$ cat config.mk
export PLATFORM = ihp-sg13g2
export DESIGN_NAME = reset_sequencer
export DESIGN_NICKNAME = d
export VERILOG_FILES = /design/src/rtl/reset_sequencer.sv
export SDC_FILE = /design/constraint.sdc
export NUM_CORES = 1
export LEC_CHECK = 0
export ABC_AREA = 1
export BUFFER_PORTS_ARGS = -buffer_cell sg13g2_buf_2
export CAP_MARGIN = 25
export CORE_MARGIN = 22
export CORE_UTILIZATION = 55
export CTS_CLUSTER_DIAMETER = 150
export CTS_CLUSTER_SIZE = 4
export DETAILED_ROUTE_END_ITERATION = 8
export PLACE_DENSITY_LB_ADDON = 0.15
export SLEW_MARGIN = 15
export SYNTH_ARGS = -nofsm -noshare
export SYNTH_HDL_FRONTEND = slang
export SYNTH_SLANG_ARGS = --single-unit
$ cat constraint.sdc
create_clock -name clk -period 1.27 [get_ports clk]
set_input_delay 0.127 -clock clk [delete_from_list [all_inputs] [get_ports clk]]
set_output_delay 0.127 -clock clk [all_outputs]
set_load 0.01 [all_outputs]
$ cat src/rtl/reset_sequencer.sv
// Boot sequencer: holds the core in reset, clears the register file one entry
// per cycle, then releases the core on a debounced start code.
module reset_sequencer #(
  parameter int          HOLD_CYCLES = 16,
  parameter int          NUM_REGS    = 16,
  parameter int          ADDR_W      = 4,
  parameter logic [15:0] START_CODE  = 16'h000F,
  parameter logic [15:0] RESET_CODE  = 16'h0011,
  parameter int          DEBOUNCE    = 4
) (
  input  logic              clk,
  input  logic              reset_in,
  input  logic [15:0]       input_data,
  output logic              core_reset,
  output logic              rf_clr_we,
  output logic [ADDR_W-1:0] rf_clr_addr,
  output logic [1:0]        state,
  output logic              busy
);

  localparam int CNT_MAX = (HOLD_CYCLES > NUM_REGS) ? HOLD_CYCLES : NUM_REGS;
  localparam int CNT_W0  = $clog2(CNT_MAX + 1);
  localparam int CNT_W   = (CNT_W0 > ADDR_W) ? CNT_W0 : ADDR_W;
  localparam int DB_W    = $clog2(DEBOUNCE + 1);

  localparam logic [CNT_W-1:0] HOLD_LAST = CNT_W'(HOLD_CYCLES);
  localparam logic [CNT_W-1:0] CLR_LAST  = CNT_W'(NUM_REGS - 1);
  localparam logic [DB_W-1:0]  DB_MAX    = DB_W'(DEBOUNCE);

  typedef enum logic [1:0] {
    S_HOLD  = 2'b00,
    S_CLEAR = 2'b01,
    S_WAIT  = 2'b10,
    S_RUN   = 2'b11
  } state_t;

  state_t            st, st_nxt;
  logic [CNT_W-1:0]  cnt, cnt_nxt;
  logic [DB_W-1:0]   db_cnt, db_nxt, db_run;
  logic [15:0]       prev_data;
  logic [15:0]       code_sel;
  logic              core_reset_nxt, we_nxt, busy_nxt;
  logic [ADDR_W-1:0] addr_nxt;

  always_ff @(posedge clk or negedge reset_in) begin
    if (!reset_in) begin
      st          <= S_HOLD;
      cnt         <= '0;
      db_cnt      <= '0;
      prev_data   <= '0;
      core_reset  <= 1'b1;
      rf_clr_we   <= 1'b0;
      rf_clr_addr <= '0;
      busy        <= 1'b1;
    end else begin
      st          <= st_nxt;
      cnt         <= cnt_nxt;
      db_cnt      <= db_nxt;
      prev_data   <= input_data;
      core_reset  <= core_reset_nxt;
      rf_clr_we   <= we_nxt;
      rf_clr_addr <= addr_nxt;
      busy        <= busy_nxt;
    end
  end

  // db_run counts consecutive cycles the watched code has been present,
  // restarting at 1 when it first appears and saturating at DEBOUNCE.
  always_comb begin
    st_nxt   = st;
    cnt_nxt  = cnt;
    db_nxt   = '0;
    code_sel = (st == S_RUN) ? RESET_CODE : START_CODE;
    if (input_data != code_sel)
      db_run = '0;
    else if (input_data != prev_data)
      db_run = DB_W'(1);
    else if (db_cnt == DB_MAX)
      db_run = db_cnt;
    else
      db_run = db_cnt + DB_W'(1);

    case (st)
      S_HOLD: begin
        if (cnt == HOLD_LAST) begin
          st_nxt  = S_CLEAR;
          cnt_nxt = '0;
        end else begin
          cnt_nxt = cnt + CNT_W'(1);
        end
      end
      S_CLEAR: begin
        if (cnt == CLR_LAST) begin
          st_nxt  = S_WAIT;
          cnt_nxt = '0;
        end else begin
          cnt_nxt = cnt + CNT_W'(1);
        end
      end
      S_WAIT: begin
        if (db_run == DB_MAX) st_nxt = S_RUN;
        else                  db_nxt = db_run;
      end
      S_RUN: begin
        if (db_run == DB_MAX) begin
          st_nxt  = S_HOLD;
          cnt_nxt = '0;
        end else begin
          db_nxt = db_run;
        end
      end
      default: begin
        st_nxt  = S_HOLD;
        cnt_nxt = '0;
      end
    endcase
  end

  // Outputs are decoded from the next state so they come out of registers.
  always_comb begin
    core_reset_nxt = (st_nxt != S_RUN);
    busy_nxt       = (st_nxt != S_RUN);
    we_nxt         = (st_nxt == S_CLEAR);
    addr_nxt       = we_nxt ? cnt_nxt[ADDR_W-1:0] : '0;
  end

  assign state = st;

endmodule

==> results.md <==
* Routed vias/inst at 5.48
* Clock Skew at 0.00408 ns
* Via count at 1047
* Share of cells above drive strength 1 at 31.4%
* Distinct cells, synth at 21
* Yosys reg bits at 32
* Die H at 114 um
* Area share of the largest cell type after synthesis at 58.4%
* Final hold vios at 0
* CTS Buf Count at 9
* Setup-violating endpoint count in the final report at 0
* Number of global-route vias before repair at 1102
* Final setup TNS at 0 ns
* GR Util All Layers at 4.90%
* Drt first pass iters at 4
* CP Class: reg2reg
* CP Depth at 10
* Mapped Cells at 151
* Final critical-path required period at 1.13 ns
* Initial antenna violation count at 0
* Hold Crit Depth at 1
* Initial drt markers at 56
* Inserted Diodes at 0
* Row count at 18
* Tap cell count at 0
* Fin nets at 211
* Critical Path End Type: flip-flop
* Worst vdd ir at 3.73 mV
* Htree depth at 3
* IO Pins at 27
* Reg2reg start: prev_data[0]
* Drt drc at 0
* R2R depth at 10
* Reg area at 1570 um2
* Syn Area/Cell at 17.8 um2
* DRT antenna net count at 0
* Register area share after synthesis at 58.4%
* Count leader, synth: dfrbpq_1
* Post-CTS Hold Buffers at 0
* Largest net degree at the start of global routing at 9
* Synth area leader: dfrbpq_1
* Wire per inst at 21.8 um
* Min-delay src: input_data[14]
* R2r endpoint: cnt[2]
* Slowest stage cell on the critical path: dfrbpq_1
* Syn nets at 169
* Crit Path Max Fanout at 7
* Area of the multi-input gates at 994 um2
* Critical Path RT at 1.36 ns
* Post-DP HPWL at 3.37 mm
* Hold Path Class: in2reg
* Arrival time at the worst endpoint at 1.22 ns
* Tot Pwr at 1.91 mW
* CTS tree: done
* Max-fanout violation count at 0
* Fmax at 0.885 GHz
* Slew headroom at 90.9%
* Synth warnings at 1
* WP buf/inv at 0
* Top FF cell, synth: dfrbpq_1
* Top post-synthesis cells by area: dfrbpq_1 (58%), xnor2_1 (9.7%), nand2_1 (5.9%)
* Slew @ Worst Pin at 0.227 ns
* Critical-path cell list: xnor2_1 -> nand2_2 -> nor2_2 -> nand2_2 -> nor2_2 -> nand3_1 -> nor2_2 -> nand2_2 -> nand3_1 -> nand2_1
* Initial core utilization at 56.7%
* Filler Cell Count at 236
* Worst-path clk slew at 0.04 ns
* Area delta synth->final at 15.1%
* DIE AREA at 13000 um2
* Max-cap violations at 0
* Core ar. at 4740 um2
* P_leak at 120 nW
* Worst-Skew Late Latency at 0.21 ns
* Cell area power density at 617 nW/um2
* Period utilization at 89.0%
* Worst Setup SP: prev_data[0]
* Setup crit start kind: flip-flop
* Synthesized area at 2690 um2
* CP peak stage delay at 0.19 ns
* Final RePlAce weighted congestion at 0.479
* Post-synth top cells: dfrbpq_1 (32), nand2_1 (22), xnor2_1 (18)
* Worst reg-to-reg setup slack at 0.14 ns
* Final wirelength at 4.16 mm
* Final Slew Violations at 0
* Port bufs at 26
* Clock Tree Buf Depth at 2
* CP delay by family, top: simple AND/OR/NAND/NOR gates
* CTS Root Cell: buf_4
* RSZ-0062 raised after global routing: no
* Die Span X at 114 um
* Worst Setup EP: cnt[2]
* Global-route wire length before repair at 6.60 mm
* GRT overflow at 0
* Clk sinks at 32
* Outcome: complete, no violations
==> cell families after synthesis <==
family                 after synthesis  share of synthesized area, %
buffers and inverters               21                          4.86
AND/OR/NAND/NOR                     69                          23.1
flip-flops                          32                          58.4
XOR/XNOR                            19                          10.3
AO/OA/AOI/OAI                       10                          3.38
==> layer usage <==
| metal | vias up | global-route usage (%) | wire length [um] |
|---|---|---|---|
| Metal1 | 576 | - | - |
| Metal2 | 450 | 12.8 | 2160 |
| Metal3 | 21 | 7.53 | 1890 |
| Metal4 | 0 | 0 | 111 |
| Metal5 | - | 0 | 0 |
==> state kept, by name, summed over array words and instances, names as in the netlist <==
signal / cells
state: 2
busy: 1
db_cnt: 3
prev_data: 16
rf_clr_we: 1
rf_clr_addr: 4
cnt: 5
==> cell usage in the layout (no fill, tap or decap), drive strengths merged, types with 2 or more instances in the layout <==
cell type / synthesis / routed
nand4: 2 / 2
nor3: 3 / 3
nand2: 29 / 29
nor2b: 3 / 3
a21oi: 5 / 5
nand3: 8 / 8
dfrbpq: 32 / 32
inv: 19 / 19
xnor2: 18 / 18
o21ai: 5 / 5
nor2: 21 / 21
buf: 2 / 42
==> where the power goes <==
| part | switching, mW | internal [mW] |
|---|---|---|
| clock network | 0.214 | 0.258 |
| logic | 0.0524 | 0.0416 |
| registers | 0.00609 | 1.33 |
| total | 0.273 | 1.63 |
==> layout make-up <==
cell class | count | share of cell area, %
multi-input combinational | 98 | 32.2
inverter | 19 | 3.52
clock buffer | 9 | 4.23
timing repair buffer | 33 | 9.28
sequential | 32 | 50.8
==> worst reg2reg max path: stages, from the launching register on <==
cell and delay (ns):
dfrbpq_1 0.19, xnor2_1 0.10, nand2_2 0.08, nor2_2 0.06
nand2_2 0.06, nor2_2 0.08, nand3_1 0.13, nor2_2 0.07
nand2_2 0.11, nand3_1 0.06, nand2_1 0.07
==> what timing repair did <==
item | 4_1_cts | 5_1_grt
gates resized for setup | 0 | 3
endpoints found under the setup margin | 0 | 7
setup buffers | 0 | 1
==> metrics by stage <==
step                worst slack [ns]  utilization [%]  instance area, um2  hold slack [ns]  instances
floorplan                      0.214                -                2690            0.159        151
global placement               0.124             62.1                2940            0.234        181
detailed placement            0.0952             62.1                2940            0.237        181
CTS                           0.0835             64.9                3070           0.0141        190
global route                  0.0139             65.2                3090          0.00267        191
finish                         0.140             65.2                3090           0.0209        191
==> worst min path at each step <==
stage	end	slack (ns)
global route	prev_data[9]	0.003
CTS	prev_data[14]	0.01
global placement	prev_data[14]	0.23
floorplan	prev_data[0]	0.16
finish	prev_data[14]	0.02
detailed placement	prev_data[14]	0.24
No activity file was read; power rests on OpenSTA's default activity.
